===== src/rtl/id_gen_pkg.sv =====
// Shared encodings for the identifier generator and the downstream recognizer.
package id_gen_pkg;

    typedef enum logic [1:0] {
        ST_IDLE   = 2'd0,
        ST_LETTER = 2'd1,
        ST_DIGIT  = 2'd2,
        ST_TERM   = 2'd3
    } state_t;

    // Recognizer states; S2 means "letter followed by at least one digit".
    typedef enum logic [1:0] {
        S0 = 2'd0,
        S1 = 2'd1,
        S2 = 2'd2
    } rec_t;

    localparam logic [7:0] ASCII_A      = 8'h61;
    localparam logic [7:0] ASCII_0      = 8'h30;
    localparam logic [7:0] TERM_DEFAULT = 8'h20;

    localparam logic [4:0] LET_MOD = 5'd26;
    localparam logic [3:0] DIG_MOD = 4'd10;

    function automatic logic is_letter(input logic [7:0] c);
        return ((c >= 8'h61) && (c <= 8'h7a)) || ((c >= 8'h41) && (c <= 8'h5a));
    endfunction

    function automatic logic is_digit(input logic [7:0] c);
        return (c >= 8'h30) && (c <= 8'h39);
    endfunction

endpackage


===== src/rtl/id_gen_wrapctr.sv =====
// Loadable modulo-N up-counter; o_next exposes the value the counter takes at the next edge.
module id_gen_wrapctr #(
    parameter int W = 5
) (
    input  logic         clk,
    input  logic         reset,
    input  logic         i_load,
    input  logic [W-1:0] i_load_val,
    input  logic         i_inc,
    input  logic [W-1:0] i_modulus,
    output logic [W-1:0] o_count,
    output logic [W-1:0] o_next
);

    logic [W-1:0] r_count;

    always_comb begin
        o_next = r_count;
        if (i_load) begin
            o_next = i_load_val;
        end else if (i_inc) begin
            o_next = (r_count == i_modulus - W'(1)) ? '0 : r_count + W'(1);
        end
    end

    always_ff @(posedge clk or posedge reset) begin
        if (reset) begin
            r_count <= '0;
        end else begin
            r_count <= o_next;
        end
    end

    assign o_count = r_count;

endmodule


===== src/rtl/id_gen.sv =====
// Identifier character-stream source: L letters, D digits, one terminator, valid/ready paced.
// Optional recognizer shadow output `match` is built when ID_GEN_MATCH_EN is defined.
module id_gen
    import id_gen_pkg::*;
#(
    parameter int         CNT_W     = 4,
    parameter logic [7:0] TERM_CHAR = TERM_DEFAULT
) (
    input  logic             clk,
    input  logic             reset,
    input  logic             start,
    input  logic [CNT_W-1:0] let_cnt,
    input  logic [CNT_W-1:0] dig_cnt,
    input  logic [4:0]       let_base,
    input  logic [3:0]       dig_base,
    input  logic             char_ready,
    output logic [7:0]       char_out,
    output logic             char_valid,
    output logic             busy,
    output logic             done
`ifdef ID_GEN_MATCH_EN
    ,
    output logic             match
`endif
);

    state_t           r_state, w_state_next;
    logic [CNT_W-1:0] r_let_rem, r_dig_rem, w_let_rem_next, w_dig_rem_next;
    logic [7:0]       r_char_out, w_char_next;
    logic             r_char_valid, r_busy, r_done;
    logic             w_xfer, w_start_ok;
    logic [4:0]       w_let_base_c, w_let_cur, w_let_next;
    logic [3:0]       w_dig_base_c, w_dig_cur, w_dig_next;

    assign w_xfer       = r_char_valid && char_ready;
    assign w_start_ok   = (r_state == ST_IDLE) && start;
    assign w_let_base_c = (let_base > 5'd25) ? 5'd0 : let_base;
    assign w_dig_base_c = (dig_base > 4'd9) ? 4'd0 : dig_base;

    id_gen_wrapctr #(.W(5)) u_let_ctr (
        .clk        (clk),
        .reset      (reset),
        .i_load     (w_start_ok),
        .i_load_val (w_let_base_c),
        .i_inc      ((r_state == ST_LETTER) && w_xfer),
        .i_modulus  (LET_MOD),
        .o_count    (w_let_cur),
        .o_next     (w_let_next)
    );

    id_gen_wrapctr #(.W(4)) u_dig_ctr (
        .clk        (clk),
        .reset      (reset),
        .i_load     (w_start_ok),
        .i_load_val (w_dig_base_c),
        .i_inc      ((r_state == ST_DIGIT) && w_xfer),
        .i_modulus  (DIG_MOD),
        .o_count    (w_dig_cur),
        .o_next     (w_dig_next)
    );

    always_comb begin
        w_state_next   = r_state;
        w_let_rem_next = r_let_rem;
        w_dig_rem_next = r_dig_rem;
        case (r_state)
            ST_IDLE: begin
                if (start) begin
                    w_let_rem_next = let_cnt;
                    w_dig_rem_next = dig_cnt;
                    if (let_cnt != '0)      w_state_next = ST_LETTER;
                    else if (dig_cnt != '0) w_state_next = ST_DIGIT;
                    else                    w_state_next = ST_TERM;
                end
            end
            ST_LETTER: begin
                if (w_xfer) begin
                    w_let_rem_next = r_let_rem - CNT_W'(1);
                    if (r_let_rem == CNT_W'(1)) begin
                        w_state_next = (r_dig_rem != '0) ? ST_DIGIT : ST_TERM;
                    end
                end
            end
            ST_DIGIT: begin
                if (w_xfer) begin
                    w_dig_rem_next = r_dig_rem - CNT_W'(1);
                    if (r_dig_rem == CNT_W'(1)) w_state_next = ST_TERM;
                end
            end
            ST_TERM: begin
                if (w_xfer) w_state_next = ST_IDLE;
            end
            default: w_state_next = ST_IDLE;
        endcase
    end

    // Character is decoded from next-state values so char_out is a true register.
    always_comb begin
        w_char_next = 8'h00;
        case (w_state_next)
            ST_LETTER: w_char_next = ASCII_A + {3'b000, w_let_next};
            ST_DIGIT:  w_char_next = ASCII_0 + {4'b0000, w_dig_next};
            ST_TERM:   w_char_next = TERM_CHAR;
            default:   w_char_next = 8'h00;
        endcase
    end

    always_ff @(posedge clk or posedge reset) begin
        if (reset) begin
            r_state      <= ST_IDLE;
            r_let_rem    <= '0;
            r_dig_rem    <= '0;
            r_char_out   <= 8'h00;
            r_char_valid <= 1'b0;
            r_busy       <= 1'b0;
            r_done       <= 1'b0;
        end else begin
            r_state      <= w_state_next;
            r_let_rem    <= w_let_rem_next;
            r_dig_rem    <= w_dig_rem_next;
            r_char_out   <= w_char_next;
            r_char_valid <= (w_state_next != ST_IDLE);
            r_busy       <= (w_state_next != ST_IDLE);
            r_done       <= (r_state == ST_TERM) && w_xfer;
        end
    end

    assign char_out   = r_char_out;
    assign char_valid = r_char_valid;
    assign busy       = r_busy;
    assign done       = r_done;

    // Current counter values are not needed outside the counters themselves.
    logic w_unused;
    assign w_unused = ^{w_let_cur, w_dig_cur};

`ifdef ID_GEN_MATCH_EN
    rec_t r_rec, w_rec_next;

    always_comb begin
        w_rec_next = r_rec;
        if (w_xfer) begin
            if (is_letter(r_char_out))     w_rec_next = S1;
            else if (is_digit(r_char_out)) w_rec_next = (r_rec == S0) ? S0 : S2;
            else                           w_rec_next = S0;
        end
    end

    always_ff @(posedge clk or posedge reset) begin
        if (reset) r_rec <= S0;
        else       r_rec <= w_rec_next;
    end

    assign match = (r_rec == S2);
`endif

endmodule

===== config.mk =====
export PLATFORM = ihp-sg13g2
export DESIGN_NAME = id_gen
export DESIGN_NICKNAME = d
export VERILOG_FILES = /design/src/rtl/id_gen_pkg.sv /design/src/rtl/id_gen_wrapctr.sv /design/src/rtl/id_gen.sv
export SDC_FILE = /design/constraint.sdc
export NUM_CORES = 1
export LEC_CHECK = 0
export BUFFER_PORTS_ARGS = -buffer_cell sg13g2_buf_2
export CAP_MARGIN = 20
export CORE_MARGIN = 20
export CORE_UTILIZATION = 60
export CTS_BUF_LIST = sg13g2_buf_4 sg13g2_buf_8 sg13g2_buf_16
export DETAILED_ROUTE_END_ITERATION = 10
export PLACE_DENSITY_LB_ADDON = 0.15
export SKIP_CTS_REPAIR_TIMING = 1
export SYNTH_ARGS = -nofsm -noshare
export SYNTH_HDL_FRONTEND = slang
export SYNTH_HIERARCHICAL = 1
export SYNTH_SLANG_ARGS = --single-unit

===== constraint.sdc =====
create_clock -name clk -period 4.8 [get_ports clk]
set_clock_uncertainty 0.1 [all_clocks]
set_input_delay 0.24 -clock clk [delete_from_list [all_inputs] [get_ports clk]]
set_output_delay 0.24 -clock clk [all_outputs]
set_load 0.05 [all_outputs]

==> out/metrics.csv, run 1 <==
metric,value,unit
power per cell area,273,mW/mm^2
Slew Limit Fails,0,
clk slew on worst S/H paths,0.04,ns
crit path DAT,1.98,ns
CP max stage delay,0.26,ns
Synth area leader,dfrbpq_1,
Die Y,115,um
CTS tree,built,
Worst-Skew Late Latency,0.22,ns
"antenna viol nets, final",0,
cell with the most instances after synthesis,dfrbpq_1,
final total power,0.00108,W
CORE AREA,0.00538,sq mm
worst hold path depth,3,
final setup margin,2.82,ns
I/O Buffers,31,
synth top area cells,"dfrbpq_1 42%, o21ai_1 7.2%, nor2_1 5.8%",
Ports,32,
Iter 0 DRT Violations,87,
vias per cell,5.56,
CTS max path bufs,2,
Slew HR,0.855,
pre-CTS setup slack,2.88,ns
fmax,505,MHz
status,"complete, no violations",
worst endpoint required time,4.80,ns
vias in the first global route,1566,
Fin. Hold Viols,0,
Pleak,108,nW
synthesized area,0.00341,sq mm
Worst VDD drop,2.90,mV
routed wire length,5.95,mm
max-fanout violation count,0,
WL/cell,20.2,um
RSZ-0062 raised after global routing,no,
cells after synthesis,231,
Post-synth top cells,"29 x dfrbpq_1, 27 x nor2_1, 27 x o21ai_1",
first-pass GRT wire length,9.54,mm
reg2reg path depth,11,
Final setup viols,0,
hpwl dp,4.66,mm
DP Area,0.00379,sq mm
Synthesis Warnings,5,
Placer Congestion,0.512,
routed via count,1634,
largest net degree at the start of global routing,9,
post-synthesis register bit count,29,
Tmin final,1.98,ns
slowest cell on the critical path,nor2_1,
startpoint types,register,
share of cells above drive strength 1,0.167,
Rows,19,
DIE WIDTH,115,um
final net count,314,
"Distinct cells, synth",35,
Slew @ Worst Pin,0.364,ns
# DRC,0,
min-delay worst type,in -> reg,
# Max-Cap Violations,0,
Initial DRT Pass Iterations,4,
CTS sink count,29,
initial core utilization,0.633,
overall global routing resource usage,0.0638,
H-tree levels,3,
crit path cell chain,nand2b_1 -> nor2_1 -> nand2_1 -> xor2_1 -> nor2_1 -> a21oi_1 -> nor2_1 -> nand3_1 -> nor2_1 -> and2_1 -> and3_1,
design area,0.00394,sq mm
crit path kind,reg -> reg,
Most common cell on crit path,nor2_1,
Area Overhead vs Synth,15.6,%
CP Capture Type,register,
"Seq/Total Area, Yosys",0.417,
root buf cell,buf_4,
"Remaining Overflow, GRT",0,
fin crit share,0.413,
Most used DFF post-synth,dfrbpq_1,
initial antenna violation count,0,
Synth top area share,0.417,
TAP cells,0,
"Max FO, Critical Path",8,
syn avg cell area,14.7,sq um
antenna cells,0,
Final TNS setup,0,ns
area of the die,0.0133,sq mm
Fin Hold WS,0.141,ns
CTS buffer count,9,
[layer usage]
layer   track usage  up-vias  routed length [um]
Metal1            -      910                   -
Metal2        0.170      698                3270
Metal3       0.0948       26                2550
Metal4            0        0                 117
Metal5            0        -                   0
[final cells by class]
| type | instances | area [sq um] |
|---|---|---|
| Multi-Input combinational cell | 178 | 1790 |
| Fill cell | 266 | 1440 |
| Sequential cell | 29 | 1420 |
| Timing Repair Buffer | 39 | 339 |
| Tie cell | 21 | 152 |
| Clock buffer | 9 | 131 |
| Inverter | 15 | 81.6 |
| Clock inverter | 3 | 16.3 |
[layout by cell type (no fill, tap or decap), types with 11 or more instances in the layout]
master,instances
o21ai_1,27
nand3_1,12
a21oi_1,14
nor2_1,27
tielo,12
nand2_1,12
dfrbpq_1,29
buf_2,31
and2_1,11
xnor2_1,11
inv_1,18
[worst max-delay path, delay by kind of cell (launching register included)]
kind | cells | cell delay, ns
xor gates and xnor gates | 1 | 0.11
and+or+nand+nor | 9 | 1.37
AOI/OAI and AO/OA | 1 | 0.04
DFF | 1 | 0.24
[path summary, 6_finish.rpt]
path,startpoint,to,slack (ns)
setup / recovery,r_state[1]$_DFF_PP0_,char_out[7]$_DFF_PP0_,2.82
hold / removal,let_cnt[1],r_let_rem[1]$_DFFE_PP0P_,0.14
setup reg to reg,r_state[1]$_DFF_PP0_,char_out[7]$_DFF_PP0_,2.82
hold reg to reg,r_let_rem[3]$_DFFE_PP0P_,r_let_rem[3]$_DFFE_PP0P_,0.22
max in group asynchronous,reset,r_let_rem[3]$_DFFE_PP0P_,4.03
min in group asynchronous,reset,u_dig_ctr/o_count[3]$_DFF_PP0_,0.22
[power by group]
part / internal (W) / total, W / switching, W
Combinational: 0.000159 / 0.000410 / 0.000250
Sequential: 0.000474 / 0.000534 / 0.0000605
Clock: 0.0000703 / 0.000132 / 0.0000614
Total: 0.000703 / 0.00108 / 0.000372
[metrics by stage]
step / instances / utilization
2_1_floorplan: 250 / -
3_3_place_gp: 282 / 0.704
3_5_place_dp: 282 / 0.704
4_1_cts: 294 / 0.732
5_1_grt: 294 / 0.732
6_report: 294 / 0.732
[registers in the layout, summed over array words and instances, names as in the netlist]
name	cells
char_out	8
r_state	2
r_let_rem	4
u_let_ctr/o_count	5
busy	1
r_dig_rem	4
u_dig_ctr/o_count	4
done	1
[logic make-up (layout without fill, tap and decap cells)]
logic type                Yosys count  after routing  share of synthesized area
other                               2             21                    0.00426
and+or+nand+nor                   105            105                      0.283
buffers and inverters              22             66                     0.0517
DFF                                29             29                      0.417
AOI/OAI and AO/OA                  50             50                      0.143
xor gates and xnor gates           20             20                     0.0852
muxes                               3              3                     0.0160
(Power assumes the default switching activity.)
==> run 2: changes to the inputs <==
--- a/config.mk
+++ b/config.mk
@@ -8,7 +8,7 @@
 export BUFFER_PORTS_ARGS = -buffer_cell sg13g2_buf_2
 export CAP_MARGIN = 20
 export CORE_MARGIN = 20
-export CORE_UTILIZATION = 60
+export CORE_UTILIZATION = 57
 export CTS_BUF_LIST = sg13g2_buf_4 sg13g2_buf_8 sg13g2_buf_16
 export DETAILED_ROUTE_END_ITERATION = 10
 export PLACE_DENSITY_LB_ADDON = 0.15
==> constraint.sdc (replaced) <==
create_clock -name clk -period 2 [get_ports clk]
set_clock_uncertainty 0.1 [all_clocks]
set_input_delay 0.1 -clock clk [delete_from_list [all_inputs] [get_ports clk]]
set_output_delay 0.1 -clock clk [all_outputs]
set_load 0.05 [all_outputs]
==> run 2 against run 1 <==
Net effect: fmax increased by 11%; worst hold slack worse by 0.12 ns; utilization is 1.5 points lower; largest cell class unchanged; final area is 0.46% higher; worst setup slack worse by 2.6 ns; routed wire length down 3.4%; first-iteration DRC count down 53%; register-to-register slack worse by 2.6 ns; sequential cell count unchanged; sequential power increased by 140%; critical endpoint unchanged; sequential share of layout area is 0.17 points lower.
==> out/metrics.csv, run 2 (synthesis results as in run 1) <==
metric,value,unit
status,"complete, no violations",
Initial DRT Pass Iterations,5,
Final setup viols,0,
Iter 0 DRT Violations,41,
"setup slack, reg-to-reg",0.22,ns
register area,0.00142,sq mm
Fin. Hold Viols,0,
end of the worst hold path,r_let_rem[1]$_DFFE_PP0P_,
Ports,32,
reg-to-reg startpoint,r_state[1]$_DFF_PP0_,
crit path kind,reg -> reg,
Slew HR,0.871,
DP Area,0.00380,sq mm
Worst-Skew Late Latency,0.22,ns
Slew Limit Fails,0,
Filler Cells Inserted,263,
reg-to-reg critical path endpoint,char_out[7]$_DFF_PP0_,
first-pass GRT wire length,9.58,mm
reg2reg path depth,11,
crit path DAT,1.78,ns
vias in the first global route,1671,
Most common cell on crit path,nor2_1,
most frequent cells in the layout,"31 x buf_2, 29 x dfrbpq_1, 27 x o21ai_1, 26 x nor2_1, 18 x inv_1",
Pleak,119,nW
Slew @ Worst Pin,0.324,ns
slowest cell on the critical path,dfrbpq_1,
clk slew on worst S/H paths,0.04,ns
share of cells above drive strength 1,0.169,
# Max-Cap Violations,0,
"Remaining Overflow, GRT",0,
crit path cell chain,nand2b_1 -> nor2_2 -> nand3_1 -> xor2_1 -> nor2_1 -> a21oi_1 -> nor2_1 -> nand3_1 -> nor2_1 -> and2_1 -> and3_1,
Placer Congestion,0.494,
worst endpoint required time,2.00,ns
largest net degree at the start of global routing,9,
WL Metal3,2.48,mm
"commonest non-fill, non-tap cell in the layout",buf_2,
Worst VDD drop,7.30,mV
area of the die,0.0138,sq mm
antenna cells,0,
Metal2 wire length,3.17,mm
Crit path buffers/inverters,0,
WL/cell,19.4,um
design area,0.00395,sq mm
H-tree levels,3,
"Max FO, Critical Path",8,
Die Y,117,um
fmax,562,MHz
worst hold path depth,3,
CP Capture Type,register,
CTS max path bufs,2,
"delay-heaviest family, CP",simple AND/OR/NAND/NOR gates,
I/O Buffers,31,
fin crit share,0.890,
Area Overhead vs Synth,16.1,%
vias per cell,5.52,
# DRC,0,
startpoint types,register,
max-fanout violation count,0,
root buf cell,buf_4,
"antenna viol nets, final",0,
initial core utilization,0.617,
multi-input logic area,0.00180,sq mm
Rows,19,
max FFs per register,8,
power per cell area,651,mW/mm^2
hold_sp,let_cnt[1],
Metal4 routed WL,65,um
routed wire length,5.74,mm
CORE AREA,0.00552,sq mm
CTS sink count,29,
RSZ-0062 raised after global routing,no,
CTS buffer count,9,
CP max stage delay,0.25,ns
min-delay worst type,in -> reg,
CTS tree,built,
TAP cells,0,
initial antenna violation count,0,
hpwl dp,4.53,mm
overall global routing resource usage,0.0605,
Final TNS setup,0,ns
final net count,316,
routed via count,1633,
Tmin final,1.78,ns
DIE WIDTH,117,um
run 2: cell count changes in the layout (fill, tap and decap cells not counted), sizes merged:
cell | previous run | this run
buf | 48 | 50
run 2: worst min-delay path: cells and delay by family:
family | cells | cell delay (ns)
AO/OA/AOI/OAI | 2 | 0.12
buffers and inverters | 1 | 0.07
run 2: final cells by class:
class,count,area share
clock inverters,3,0.00413
multi-input cells,178,0.455
inverters,15,0.0207
tie cells,21,0.0385
clock buffers,9,0.0330
flip-flops and latches,29,0.359
repair buffers,41,0.0895
run 2: stage by stage:
stage / instances / total power [W] / utilization / setup WS (ns) / hold WS [ns]
2_1_floorplan: 250 / 0.00208 / - / 0.188 / 0.143
3_3_place_gp: 284 / 0.00225 / 0.689 / 0.257 / 0.205
3_5_place_dp: 284 / 0.00226 / 0.689 / 0.153 / 0.203
4_1_cts: 296 / 0.00258 / 0.716 / 0.146 / 0.00331
5_1_grt: 296 / 0.00275 / 0.717 / 0.0193 / 0.0183
6_report: 296 / 0.00257 / 0.717 / 0.220 / 0.0167
run 2: how the worst max path moves through the flow:
stage / to / cells past startpoint / startpoint / slack [ns]
floorplan: char_out[7]$_DFF_PP0_ / 11 / busy$_DFF_PP0_ / 0.19
global placement: char_out[7]$_DFF_PP0_ / 11 / r_state[1]$_DFF_PP0_ / 0.26
detailed placement: char_out[7]$_DFF_PP0_ / 11 / r_state[1]$_DFF_PP0_ / 0.15
CTS: char_out[7]$_DFF_PP0_ / 11 / r_state[1]$_DFF_PP0_ / 0.15
global route: char_out[7]$_DFF_PP0_ / 11 / r_state[1]$_DFF_PP0_ / 0.02
finish: char_out[7]$_DFF_PP0_ / 11 / r_state[1]$_DFF_PP0_ / 0.22
run 2: report_power, final:
group,switching [W],internal (W)
clock,0.000144,0.000169
combinational,0.000586,0.000389
sequential,0.000148,0.00114
total,0.000878,0.00169
run 2: routing by layer:
layer,up-vias,share of wire,track usage
Metal2,702,0.55,0.153
Metal1,915,-,-
Metal3,13,0.43,0.0964
Metal5,-,0.0054,0
Metal4,3,0.011,0
